**config.mk**
```make
export PLATFORM = asap7
export DESIGN_NAME = uart_rx_flat
export DESIGN_NICKNAME = d
export VERILOG_FILES = /design/src/rtl/uart_rx_if.sv /design/src/rtl/uart_rx.sv /design/src/flat_wrapper.sv
export SDC_FILE = /design/constraint.sdc
export NUM_CORES = 1
export LEC_CHECK = 0
export BUFFER_PORTS_ARGS = -buffer_cell BUFx2_ASAP7_75t_R
export CAP_MARGIN = 20
export CORE_MARGIN = 0.5
export CORE_UTILIZATION = 26
export CORNER = BC
export DETAILED_ROUTE_END_ITERATION = 8
export PLACE_DENSITY = 0.54
export SLEW_MARGIN = 20
export SYNTH_ARGS = -nofsm -noshare
export SYNTH_HDL_FRONTEND = slang
export SYNTH_SLANG_ARGS = --single-unit
```
**constraint.sdc**
```tcl
# times in ps, capacitances in fF
create_clock -name clk -period 515 [get_ports clk]
set_input_delay 51.5 -clock clk [delete_from_list [all_inputs] [get_ports clk]]
set_output_delay 51.5 -clock clk [all_outputs]
set_load 10 [all_outputs]
```
**src/rtl/uart_rx_if.sv**
```systemverilog
// uart_rx output bundle: received byte, strobes, held temperature, busy.
// master drives (receiver), slave observes (downstream logic).
interface uart_rx_if;
  logic [7:0] data;
  logic       data_valid;
  logic       frame_err;
  logic [6:0] temp;
  logic       busy;

  modport master (
    output data,
    output data_valid,
    output frame_err,
    output temp,
    output busy
  );

  modport slave (
    input data,
    input data_valid,
    input frame_err,
    input temp,
    input busy
  );
endinterface

```
**src/rtl/uart_rx.sv**
```systemverilog
// 8N1 UART receiver: 2-flop sync, mid-bit sampling, start/stop check.
// Ports: clk, nRST (async low), uart_rx_line, o_rx (uart_rx_if.master).
module uart_rx #(
  parameter int CLK_FREQ = 50_000_000,
  parameter int BAUD     = 115200
) (
  input  logic clk,
  input  logic nRST,
  input  logic uart_rx_line,
  uart_rx_if.master o_rx
);
  localparam int CLKS_PER_BIT = CLK_FREQ / BAUD;
  localparam int HALF = (CLKS_PER_BIT - 1) / 2;
  localparam int CLOG = $clog2(CLKS_PER_BIT);
  localparam int CW = (CLOG > 9) ? CLOG : 9;
  localparam logic [CW-1:0] LAST = CW'(CLKS_PER_BIT - 1);
  localparam logic [CW-1:0] MID = CW'(HALF);

  typedef enum logic [2:0] {
    IDLE, START, DATA, STOP, WAIT_IDLE
  } state_t;

  logic          r_s1;
  logic          r_s2;
  state_t        r_state;
  state_t        w_next;
  logic [CW-1:0] r_cnt;
  logic [2:0]    r_idx;
  logic [7:0]    r_sh;
  logic [7:0]    r_data;
  logic          r_dv;
  logic          r_fe;
  logic [6:0]    r_temp;
  logic          w_busy;
  logic          w_tick;
  logic          w_half;

  assign w_tick = (r_cnt == LAST);
  assign w_half = (r_cnt == MID);

  always_ff @(posedge clk or negedge nRST) begin
    if (!nRST) begin
      r_s1 <= 1'b1;
      r_s2 <= 1'b1;
    end else begin
      r_s1 <= uart_rx_line;
      r_s2 <= r_s1;
    end
  end

  always_ff @(posedge clk or negedge nRST) begin
    if (!nRST) r_state <= IDLE;
    else       r_state <= w_next;
  end

  always_comb begin
    w_next = r_state;
    unique case (r_state)
      IDLE:      if (!r_s2) w_next = START;
      START:     if (w_half) w_next = r_s2 ? IDLE : DATA;
      DATA:      if (w_tick && r_idx == 3'd7) w_next = STOP;
      STOP:      if (w_tick) w_next = r_s2 ? IDLE : WAIT_IDLE;
      WAIT_IDLE: if (r_s2) w_next = IDLE;
      default:   w_next = IDLE;
    endcase
  end

  always_ff @(posedge clk or negedge nRST) begin
    if (!nRST) begin
      r_cnt  <= '0;
      r_idx  <= '0;
      r_sh   <= '0;
      r_data <= '0;
      r_dv   <= 1'b0;
      r_fe   <= 1'b0;
      r_temp <= '0;
    end else begin
      r_dv <= 1'b0;
      r_fe <= 1'b0;
      unique case (r_state)
        IDLE: begin
          r_cnt <= '0;
          r_idx <= '0;
        end
        START: begin
          r_idx <= '0;
          r_cnt <= w_half ? '0 : r_cnt + 1'b1;
        end
        DATA: begin
          if (w_tick) begin
            r_cnt       <= '0;
            r_sh[r_idx] <= r_s2;
            r_idx       <= r_idx + 1'b1;
          end else begin
            r_cnt <= r_cnt + 1'b1;
          end
        end
        STOP: begin
          if (w_tick) begin
            r_cnt <= '0;
            if (r_s2) begin
              r_data <= r_sh;
              r_dv   <= 1'b1;
              // bit 7 set marks a non-temperature byte
              if (!r_sh[7]) r_temp <= r_sh[6:0];
            end else begin
              r_fe <= 1'b1;
            end
          end else begin
            r_cnt <= r_cnt + 1'b1;
          end
        end
        default: r_cnt <= '0;
      endcase
    end
  end

  always_comb begin
    w_busy = (r_state != IDLE);
  end

  assign o_rx.data       = r_data;
  assign o_rx.data_valid = r_dv;
  assign o_rx.frame_err  = r_fe;
  assign o_rx.temp       = r_temp;
  assign o_rx.busy       = w_busy;
endmodule

```
**src/flat_wrapper.sv**
```systemverilog
// flat-port wrapper written by rule: the top's interface ports become plain ports
module uart_rx_flat 
#(
  parameter int CLK_FREQ = 50_000_000,
  parameter int BAUD     = 115200
)
  (clk, nRST, uart_rx_line, o_rx_data, o_rx_data_valid, o_rx_frame_err, o_rx_temp, o_rx_busy);
  uart_rx_if o_rx_i ();
  input  logic clk;
  input  logic nRST;
  input  logic uart_rx_line;
  output wire logic [$bits(o_rx_i.data)-1:0] o_rx_data;
  output wire logic [$bits(o_rx_i.data_valid)-1:0] o_rx_data_valid;
  output wire logic [$bits(o_rx_i.frame_err)-1:0] o_rx_frame_err;
  output wire logic [$bits(o_rx_i.temp)-1:0] o_rx_temp;
  output wire logic [$bits(o_rx_i.busy)-1:0] o_rx_busy;
  assign o_rx_data = o_rx_i.data;
  assign o_rx_data_valid = o_rx_i.data_valid;
  assign o_rx_frame_err = o_rx_i.frame_err;
  assign o_rx_temp = o_rx_i.temp;
  assign o_rx_busy = o_rx_i.busy;
  uart_rx #(.CLK_FREQ(CLK_FREQ), .BAUD(BAUD)) u_core (.clk(clk), .nRST(nRST), .uart_rx_line(uart_rx_line), .o_rx(o_rx_i));
endmodule
```
==> results of run 1 <==
-- critical path, delay by kind of cell, from the launching register on --
family,cells,cell delay [ps]
AO/OA/AOI/OAI,1,25
flip-flops,1,61
AND/OR/NAND/NOR,3,166
-- flip-flops by register name, summed over array words and instances, names as in the netlist --
signal                  count
u_core.r_s1                 1
u_core.o_rx.frame_err       1
u_core.r_state              3
u_core.r_s2                 1
u_core.r_idx                3
u_core.r_sh                 8
u_core.o_rx.data            8
u_core.r_cnt                9
u_core.o_rx.data_valid      1
u_core.o_rx.temp            7
-- layout make-up --
class | count | area, sq um | area share [%]
tap | 80 | 2.333 | 6.294
inverter | 36 | 1.575 | 4.249
multi-input combinational | 123 | 13.21 | 35.64
timing repair buffer | 20 | 1.458 | 3.934
tie | 42 | 1.837 | 4.957
sequential | 42 | 15.92 | 42.96
clock inverter | 1 | 0.07290 | 0.1967
clock buffer | 7 | 0.6561 | 1.770
-- per-stage QoR --
step	hold WS, ps	util (%)	setup WS [ps]	power, mW	cells
final	6.348	31.15	238.3	0.1465	351
after global routing	4.087	31.15	226.5	0.1527	351
after CTS	5.739	31.15	240.1	0.1482	351
after detailed placement	31.22	30.54	243.7	0.07927	343
after global placement	31.12	30.54	246.2	0.07924	343
after floorplan	25.71	-	315.2	0.07649	258
-- routing by layer --
metal | up-vias | track usage [%]
M5 | 0 | 0.9823
M7 | - | 0
M4 | 19 | 1.441
M2 | 1233 | 12.15
M1 | 823 | -
M6 | 0 | 0
M3 | 105 | 9.600
-- power by group through the flow --
stage / Combinational, mW / Clock [mW] / Sequential, mW
2_1_floorplan: 0.00376 / 0 / 0.0727
3_3_place_gp: 0.00608 / 0 / 0.0732
3_5_place_dp: 0.00612 / 0 / 0.0731
4_1_cts: 0.00613 / 0.0711 / 0.0710
5_1_grt: 0.00672 / 0.0751 / 0.0709
6_report: 0.00613 / 0.0694 / 0.0710
-- worst min path at each step --
stage	endpoint	slack, ps	startpoint
finish	u_core.r_s1	6	uart_rx_line
global route	u_core.r_s1	4	uart_rx_line
CTS	u_core.r_s1	6	uart_rx_line
detailed placement	u_core.r_s2	31	u_core.r_s1
global placement	u_core.r_s2	31	u_core.r_s1
floorplan	u_core.r_s1	26	nRST
-- cell families (layout without fill, tap and decap cells) --
group                  Yosys count  count (layout)  synth area share, %
buffers and inverters           51              64                8.463
other                            1              42               0.1372
flip-flops                      42              42                49.95
AND/OR/NAND/NOR                 64              64                20.13
AO/OA/AOI/OAI                   57              57                20.31
XOR/XNOR                         2               2                1.006
-- placed cells by master (no fill, tap or decap) --
| master | count |
|---|---|
| XOR2x2 | 1 |
| AND4x1 | 2 |
| DFFASRHQNx1 | 42 |
| AND5x1 | 10 |
| TIEHIx1 | 42 |
| OR2x2 | 2 |
| AND3x2 | 2 |
| OA211x2 | 9 |
| AND2x2 | 4 |
| AO33x2 | 1 |
| OR5x1 | 7 |
| NOR2x2 | 1 |
| AO221x1 | 1 |
| AO31x2 | 1 |
| INVx3 | 1 |
| INVx1 | 36 |
| OA22x2 | 1 |
| NAND2x1 | 11 |
| OR3x1 | 5 |
| OR4x1 | 9 |
| AO21x1 | 2 |
| XNOR2x2 | 1 |
| OAI21x1 | 2 |
| NAND3x1 | 1 |
| BUFx4 | 5 |
| AND3x1 | 7 |
| BUFx2 | 22 |
| NOR2x1 | 3 |
| OA21x2 | 22 |
| AOI21x1 | 18 |
==> results_dict.tcl, run 1 <==
set metrics [dict create \
    setup_violations 0 \
    endpoint "u_core.o_rx.data[7]" \
    stdcell_area_sq_um 37.06 \
    clockPowerShare_pct 47.4 \
    area_growth_pct 16.29 \
    grt_max_degree 43 \
    setup.worst_path.end_class "register" \
    clkSinkCount 42 \
    num_vias 2180 \
    place_area_sq_um 36.33 \
    cts_setup_buffers 0 \
    yosys.area.top_type_share_pct 49.95 \
    ys_ff_latch 42 \
    wl_m2_microns 243 \
    avgSynthCellArea_sq_um 0.1469 \
    cts-htree-levels 2 \
    grt_pass1_wl_microns 963 \
    tightest_slew_ps 163.2 \
    clkSlewWorstSetupHoldPaths_ps 18 \
    maxCapViolCount 0 \
    critPathMaxFanout 30 \
    r2r-end "u_core.o_rx.data[7]" \
    p_comb_share_pct 4.2 \
    p_seq_share_pct 48.5 \
    period_minus_slack_ps 276.7 \
    critPathMaxStageDelay_ps 92 \
    slew_headroom_pct 48.99 \
    rows 40 \
    dr.first_iter.drc_count 67 \
    antenna_cells 0 \
    ctsLongestPathBuffers 2 \
    worstPathRequired_ps 545 \
    yosysMostFrequentCell "DFFASRHQNx1" \
    top_layer_used "M5" \
    gp_routability_congestion 0.5110 \
    crit_type "register to register" \
    yosysWarnings 1 \
    drive_gt1_share_pct 26.94 \
    clk_latency_ps 42 \
    hp-class "primary input to register" \
    die-height_microns 12.07 \
    netlist_area_sq_um 31.87 \
    slowest_stage "OR5x1" \
    synth-main-ff-cell "DFFASRHQNx1" \
    ff2ff_setup_slack_ps 238 \
    cts_buffers 5 \
    ir_worst_vdd_v 0.001446 \
    ys_types 29 \
    reg2reg_from "u_core.r_cnt[0]" \
    worst_clock_skew_ps 2.603 \
    wl_m3_microns 283 \
    yosys.area.top_type "DFFASRHQNx1" \
    ctsResizeCount 0 \
    post-dp-hpwl_microns 393.1 \
    max_freq_mhz 3614 \
    crit_start "u_core.r_cnt[0]" \
    nNetsFinal 273 \
    grt_pass1_vias 1970 \
    cp-start-kind "register" \
    rsz0062_at_grt "false" \
    port_buffers 20 \
    drt_wl_total_microns 575 \
    cts_tree "built" \
    netlist_top_cells_area "DFFASRHQNx1 50%, OA21x2 7.0%, AOI21x1 6.6%" \
    worstPathCellList "OR4x1 -> OR5x1 -> NOR2x2 -> OA22x2" \
    drc 0 \
    synth_common_cells "42 x DFFASRHQNx1, 36 x INVx1, 22 x OA21x2" \
    grt_usage_pct 4.932 \
    core_sq_um 119.0 \
    cts_hold_buf 0 \
    vias_per_cell 6.211 \
    grt_overflow 0 \
    timing.final.crit_share_pct 53.73 \
    p_per_area_nw_per_um2 3952 \
    final_max_slew_viol_count 0 \
    initial_utilization_pct 26.79 \
    die-area_sq_um 145.7 \
    cp.arrival_ps 307 \
    synthCells 217 \
    p_switching_mw 0.04616 \
    async_flop_share_pct 100.0 \
    r2r_cells 4 \
    swShare_pct 31.51 \
    fin_tns_setup_ps 0 \
    status "finished, final reports clean" \
    routed-wl-m4_microns 40 \
    clock-root-buffer "BUFx4" \
    seq_area_frac_synth_pct 49.95 \
    leakage_nw 16.74 \
    pin_count 21 \
    hold_violations 0 \
    dr.pass1.iters 4 \
    p_int_mw 0.1003 \
    whs_path_depth 1 \
    n_fill_cell 570 \
    ant_nets 0 \
    post_drt_wl_per_cell_microns 1.638 \
    die_x_microns 12.07 \
]
Power figures use the tool's default switching activity.
==> run 2, diff against run 1 <==
--- a/config.mk
+++ b/config.mk
@@ -5,13 +5,14 @@
 export SDC_FILE = /design/constraint.sdc
 export NUM_CORES = 1
 export LEC_CHECK = 0
+export ABC_AREA = 1
 export BUFFER_PORTS_ARGS = -buffer_cell BUFx2_ASAP7_75t_R
 export CAP_MARGIN = 20
 export CORE_MARGIN = 0.5
 export CORE_UTILIZATION = 26
 export CORNER = BC
 export DETAILED_ROUTE_END_ITERATION = 8
-export PLACE_DENSITY = 0.54
+export PLACE_DENSITY = 0.56
 export SLEW_MARGIN = 20
 export SYNTH_ARGS = -nofsm -noshare
 export SYNTH_HDL_FRONTEND = slang
==> constraint.sdc (replaced) <==
# times in ps, capacitances in fF
create_clock -name clk -period 250 [get_ports clk]
set_input_delay 25 -clock clk [delete_from_list [all_inputs] [get_ports clk]]
set_output_delay 25 -clock clk [all_outputs]
set_load 10 [all_outputs]
==> run 2 against run 1 <==
Net effect:
- sequential power is 110% higher
- clock power is 150% higher
- area after synthesis is 8.4% higher
- combinational power grew to 2.5 times the previous value
- core utilization is 0.65 points higher
- register-to-register slack worse by 190 ps
- sequential share of layout area is 4.4 points lower
- via count is 4.2% lower
- worst setup slack worse by 190 ps
- global-route usage is 0.34 points lower
- critical endpoint is now u_core.o_rx.data[3]
- power is 130% higher
==> results_dict.tcl, run 2 <==
set metrics [dict create \
    status "finished, final reports clean" \
    drt_wl_total_microns 522 \
    stdcell_area_sq_um 41.29 \
    netlist_area_sq_um 34.54 \
    cts-htree-levels 2 \
    wl_m2_microns 226 \
    final_max_slew_viol_count 0 \
    p_per_area_nw_per_um2 8072 \
    cts_tree "built" \
    seq_area_frac_synth_pct 46.10 \
    area_growth_pct 19.54 \
    hp-class "primary input to register" \
    async_flop_share_pct 100.0 \
    final_cell_mix "49 x INVx1, 42 x DFFASRHQNx1, 42 x TIEHIx1" \
    critPathMaxFanout 22 \
    yosys.area.top_type "DFFASRHQNx1" \
    synth_common_cells "49 x INVx1, 42 x DFFASRHQNx1, 32 x NOR2x1" \
    wl_m3_microns 254 \
    die_x_microns 12.53 \
    grt_max_degree 31 \
    yosysWarnings 1 \
    vias_per_cell 5.207 \
    clkSinkCount 42 \
    die-height_microns 12.53 \
    rsz0062_at_grt "false" \
    routed-wl-m4_microns 31 \
    gp_routability_congestion 0.4948 \
    num_vias 2088 \
    place_area_sq_um 40.15 \
    drive_gt1_share_pct 19.56 \
    synthCells 246 \
    setup.worst_path.end_class "register" \
    worst_clock_skew_ps 2.934 \
    cp.arrival_ps 235 \
    die-area_sq_um 156.9 \
    ant_nets 0 \
    n_fill_cell 615 \
    port_buffers 20 \
    post_drt_wl_per_cell_microns 1.302 \
    post-place-ws_ps 53.75 \
    dr.pass1.iters 3 \
    ys_types 27 \
    max_freq_mhz 4911 \
    initial_utilization_pct 26.61 \
    nNetsFinal 319 \
    cp-start-kind "register" \
    setup_violations 0 \
    crit_type "register to register" \
    synth-main-ff-cell "DFFASRHQNx1" \
    dr.first_iter.drc_count 25 \
    grt_overflow 0 \
    yosys.area.top_type_share_pct 46.10 \
    layout_commonest_cell "INVx1" \
    leakage_nw 19.60 \
    fin_tns_setup_ps 0 \
    clock-root-buffer "BUFx4" \
    cts_buffers 5 \
    largest_register_ffs 9 \
    pin_count 21 \
    timing.final.crit_share_pct 81.45 \
    ys_ff_latch 42 \
    netlist_top_cells_area "DFFASRHQNx1 46%, NOR2x1 8.1%, OAI21x1 7.8%" \
    drc 0 \
    yosysMostFrequentCell "INVx1" \
    clk_latency_ps 43 \
    hold_violations 0 \
    grt_usage_pct 4.594 \
    ir_worst_vdd_v 0.003057 \
    antenna_cells 0 \
    worstPathRequired_ps 281 \
    core_sq_um 129.8 \
    maxCapViolCount 0 \
    regMostFlops "u_core.r_cnt" \
    tightest_slew_ps 108.9 \
    slew_headroom_pct 65.96 \
    post-dp-hpwl_microns 396.8 \
    avgSynthCellArea_sq_um 0.1404 \
    ctsLongestPathBuffers 2 \
    grt_pass1_vias 1961 \
    setup_ws_ps 46.37 \
    rows 42 \
    grt_pass1_wl_microns 896 \
    clkSlewWorstSetupHoldPaths_ps 19 \
    period_minus_slack_ps 203.6 \
]
-- run 2: changes by cell type in the layout (fill, tap and decap cells not counted), moves of 7 or more --
cell / change
INVx1: +13
AND5x1: -10
OA211x2: -9
AOI21x1: -10
NAND3x1: +11
OA21x2: -20
NAND2x1: +12
OR5x1: -7
NOR2x1: +29
OAI21x1: +21
OR4x1: -8
-- run 2: cell type report --
cell class / instances / area [sq um] / area share, %
Clock buffer: 7 / 0.8165 / 1.977
Tap cell: 84 / 2.449 / 5.932
Multi-Input combinational cell: 145 / 15.72 / 38.06
Clock inverter: 1 / 0.1021 / 0.2472
Inverter: 55 / 2.537 / 6.144
Sequential cell: 42 / 15.92 / 38.56
Tie cell: 42 / 1.837 / 4.449
Timing Repair Buffer: 25 / 1.910 / 4.626
-- run 2: cell families (layout without fill, tap and decap cells) --
kind of cell / count (synthesis) / in the layout / synth area share, %
buffers and inverters: 58 / 88 / 8.274
flip-flops: 42 / 42 / 46.10
AO/OA/AOI/OAI: 44 / 44 / 14.06
XOR/XNOR: 3 / 3 / 1.393
AND/OR/NAND/NOR: 98 / 98 / 30.05
other: 1 / 42 / 0.1266
-- run 2: critical path, stage by stage (launching register included) --
cell and delay (ps):
DFFASRHQNx1 58, NOR2x2 23, NAND3x2 22, NOR2x2 18, NAND2x2 16, BUFx6f 21
AO21x2 22
-- run 2: worst paths after layout --
| check | from | to | slack, ps | cells past startpoint |
|---|---|---|---|---|
| worst max-delay path | u_core.r_cnt[5] | u_core.o_rx.data[3] | 46 | 6 |
| worst min-delay path | uart_rx_line | u_core.r_s1 | 2 | 3 |
| worst max register to register | u_core.r_cnt[5] | u_core.o_rx.data[3] | 46 | 6 |
| worst min register to register | u_core.r_s1 | u_core.r_s2 | 31 | 1 |
| max in group asynchronous | nRST | u_core.o_rx.data[1] | 186 | 3 |
| min in group asynchronous | nRST | u_core.o_rx.temp[2] | 3 | 2 |
-- run 2: power by group --
group          internal, mW  total [mW]  switching (mW)
sequential            0.145       0.146        0.000677
combinational       0.00250      0.0154          0.0129
clock                0.0834       0.172          0.0890
-- run 2: layer usage --
layer | global-route usage [%] | vias up | share of wire (%)
M7 | 0 | - | 0
M6 | 0 | 0 | 0
M5 | 1.372 | 0 | 1.9
M4 | 1.669 | 16 | 5.9
M3 | 8.898 | 63 | 49
M2 | 10.60 | 1158 | 43
M1 | - | 851 | -
-- run 2: what timing repair did --
action,in CTS,in global routing
setup endpoints to repair,0,0
setup buffers,0,0
resized for setup,0,0
hold buffers,3,0
endpoints found under the hold margin,14,0
-- run 2: through the flow --
stage | power [mW] | util, % | hold slack, ps | instances
finish | 0.3333 | 31.81 | 2.186 | 401
global route | 0.3459 | 31.81 | 1.449 | 401
CTS | 0.3375 | 31.81 | 1.434 | 401
detailed placement | 0.1648 | 30.93 | 26.14 | 390
global placement | 0.1648 | 30.93 | 26.07 | 390
floorplan | 0.1581 | - | -0.7917 | 287
==> run 3, diff against run 2 <==
--- a/config.mk
+++ b/config.mk
@@ -12,7 +12,7 @@
 export CORE_UTILIZATION = 26
 export CORNER = BC
 export DETAILED_ROUTE_END_ITERATION = 8
-export PLACE_DENSITY = 0.56
+export PLACE_DENSITY = 0.54
 export SLEW_MARGIN = 20
 export SYNTH_ARGS = -nofsm -noshare
 export SYNTH_HDL_FRONTEND = slang
==> constraint.sdc (replaced) <==
# times in ps, capacitances in fF
create_clock -name clk -period 200 [get_ports clk]
set_input_delay 20 -clock clk [delete_from_list [all_inputs] [get_ports clk]]
set_output_delay 20 -clock clk [all_outputs]
set_load 10 [all_outputs]
==> run 3 against run 2 <==
Net effect:
- sequential share of layout area decreased by 0.88 points
- worst setup slack got worse by 40 ps
- non-clock buffer count increased by 13
- core utilization increased by 0.74 points
- flip-flop and latch count unchanged
- final cell count increased by 3.0%
- critical path type unchanged
- critical endpoint is now u_core.r_idx[2]
- largest cell class unchanged
==> results_dict.tcl, run 3 (synthesis results as in run 2) <==
set metrics [dict create \
    drive_gt1_share_pct 22.49 \
    clkSlewWorstSetupHoldPaths_ps 19 \
    num_vias 2138 \
    grt_usage_pct 4.807 \
    final_max_slew_viol_count 0 \
    final_cells 413 \
    setup_violations 0 \
    status "finished, final reports clean" \
    grt_max_degree 30 \
    ctsResizeCount 0 \
    p_per_area_nw_per_um2 9282 \
    timing.final.crit_share_pct 96.81 \
    regMostFlops "u_core.r_cnt" \
    crit_family "simple AND/OR/NAND/NOR gates" \
    hold_violations 0 \
    p_int_mw 0.2705 \
    initial_utilization_pct 26.61 \
    cp-start-kind "register" \
    slowest_stage "DFFASRHQNx1" \
    clockPowerShare_pct 48.4 \
    cp.arrival_ps 223 \
    maxCapViolCount 0 \
    register_area_sq_um 15.92 \
    grt_overflow 0 \
    largest_register_ffs 9 \
    cts_buffers 5 \
    setup.worst_path.end_class "register" \
    drc 0 \
    swShare_pct 31.03 \
    worst-path-buf-inv 0 \
    worstPathCellList "NAND2x1 -> NOR2x1 -> NAND3x1 -> NOR2x1 -> OR3x1 -> NAND2x1" \
    rsz0062_at_grt "false" \
    grt_pass1_wl_microns 943 \
    max_freq_mhz 5165 \
    clk_latency_ps 43 \
    gp_routability_congestion 0.4927 \
    die_x_microns 12.53 \
    post-place-cells 400 \
    die-height_microns 12.53 \
    cts_tree "built" \
    clkSinkCount 42 \
    pin_count 21 \
    p_comb_share_pct 5.2 \
    period_minus_slack_ps 193.6 \
    vias_per_cell 5.177 \
    cts-htree-levels 2 \
    fin_tns_setup_ps 0 \
    drt_wl_total_microns 551 \
    rows 42 \
    leakage_nw 20.97 \
    critPathMaxStageDelay_ps 58 \
    dr.pass1.iters 4 \
    hp-class "primary input to async pin" \
    worst_clock_skew_ps 2.912 \
    layout_commonest_cell "INVx1" \
    port_buffers 20 \
    grt_pass1_vias 2054 \
    critPathMaxFanout 5 \
    routed-wl-m4_microns 35 \
    p_switching_mw 0.1217 \
    antenna_cells 0 \
    final_cell_mix "49 x INVx1, 42 x DFFASRHQNx1, 42 x TIEHIx1" \
    die-area_sq_um 156.9 \
    r2r_cells 6 \
    tightest_slew_ps 101.6 \
    multi_input_area_sq_um 15.72 \
    p_seq_share_pct 46.4 \
    area_growth_pct 22.33 \
    slew_headroom_pct 68.26 \
    worstPathRequired_ps 229 \
    core_sq_um 129.8 \
    wl_m2_microns 247 \
    ctsLongestPathBuffers 2 \
    path_depth 6 \
    n_fill_cell 643 \
    crit_type "register to register" \
    nNetsFinal 332 \
    post-dp-hpwl_microns 428.1 \
    clock-root-buffer "BUFx4" \
    top_layer_used "M5" \
    dr.first_iter.drc_count 68 \
    wl_m3_microns 259 \
    ir_worst_vdd_v 0.002869 \
    ant_nets 0 \
    post_drt_wl_per_cell_microns 1.334 \
]
## run 3: cell type report
cell class	instances	share of cell area, %
clock buffers	6	1.622
multi-input cells	145	37.20
tie cells	42	4.348
inverters	55	6.004
repair buffers	38	7.177
clock inverters	1	0.1725
flip-flops and latches	42	37.68
well taps	84	5.797
## run 3: power by group through the flow
| stage | clock [mW] | sequential [mW] | combinational (mW) |
|---|---|---|---|
| after floorplan | 0 | 0.188 | 0.0100 |
| after global placement | 0 | 0.188 | 0.0187 |
| after detailed placement | 0 | 0.188 | 0.0187 |
| after CTS | 0.195 | 0.182 | 0.0204 |
| after global routing | 0.204 | 0.182 | 0.0221 |
| final | 0.190 | 0.182 | 0.0203 |
## run 3: stage by stage
| stage | total power, mW | setup WS, ps | hold WS (ps) | cell area [sq um] | util (%) |
|---|---|---|---|---|---|
| 3_5_place_dp | 0.2065 | 8.136 | 21.20 | 41.03 | 31.60 |
| 5_1_grt | 0.4081 | 0.4050 | 5.293 | 42.25 | 32.55 |
| 6_report | 0.3922 | 6.379 | 2.707 | 42.25 | 32.55 |
| 3_3_place_gp | 0.2064 | 11.40 | 21.14 | 41.03 | 31.60 |
| 4_1_cts | 0.3979 | 4.951 | 4.587 | 42.08 | 32.41 |
| 2_1_floorplan | 0.1977 | 12.16 | -5.792 | 36.33 | - |
## run 3: per-layer routing
layer,track usage (%),vias to the layer above
M2,11.53,1186
M1,-,876
M4,1.617,10
M6,0,0
M7,0,-
M3,9.242,66
M5,1.152,0
## run 3: worst paths after layout
path                                        to            start  slack (ps)
setup reg to reg               u_core.r_idx[2]  u_core.r_cnt[2]           6
min in group clk                   u_core.r_s1     uart_rx_line          11
setup / recovery               u_core.r_idx[2]  u_core.r_cnt[2]           6
max in group asynchronous  u_core.o_rx.temp[1]             nRST         142
hold reg to reg                    u_core.r_s2      u_core.r_s1          31
hold / removal             u_core.o_rx.data[3]             nRST           3
## run 3: timing repair
item                       CTS  global route
hold endpoints to repair    27             0
hold buffers                 4             0
setup buffers                0             2
setup endpoints to repair    0             1
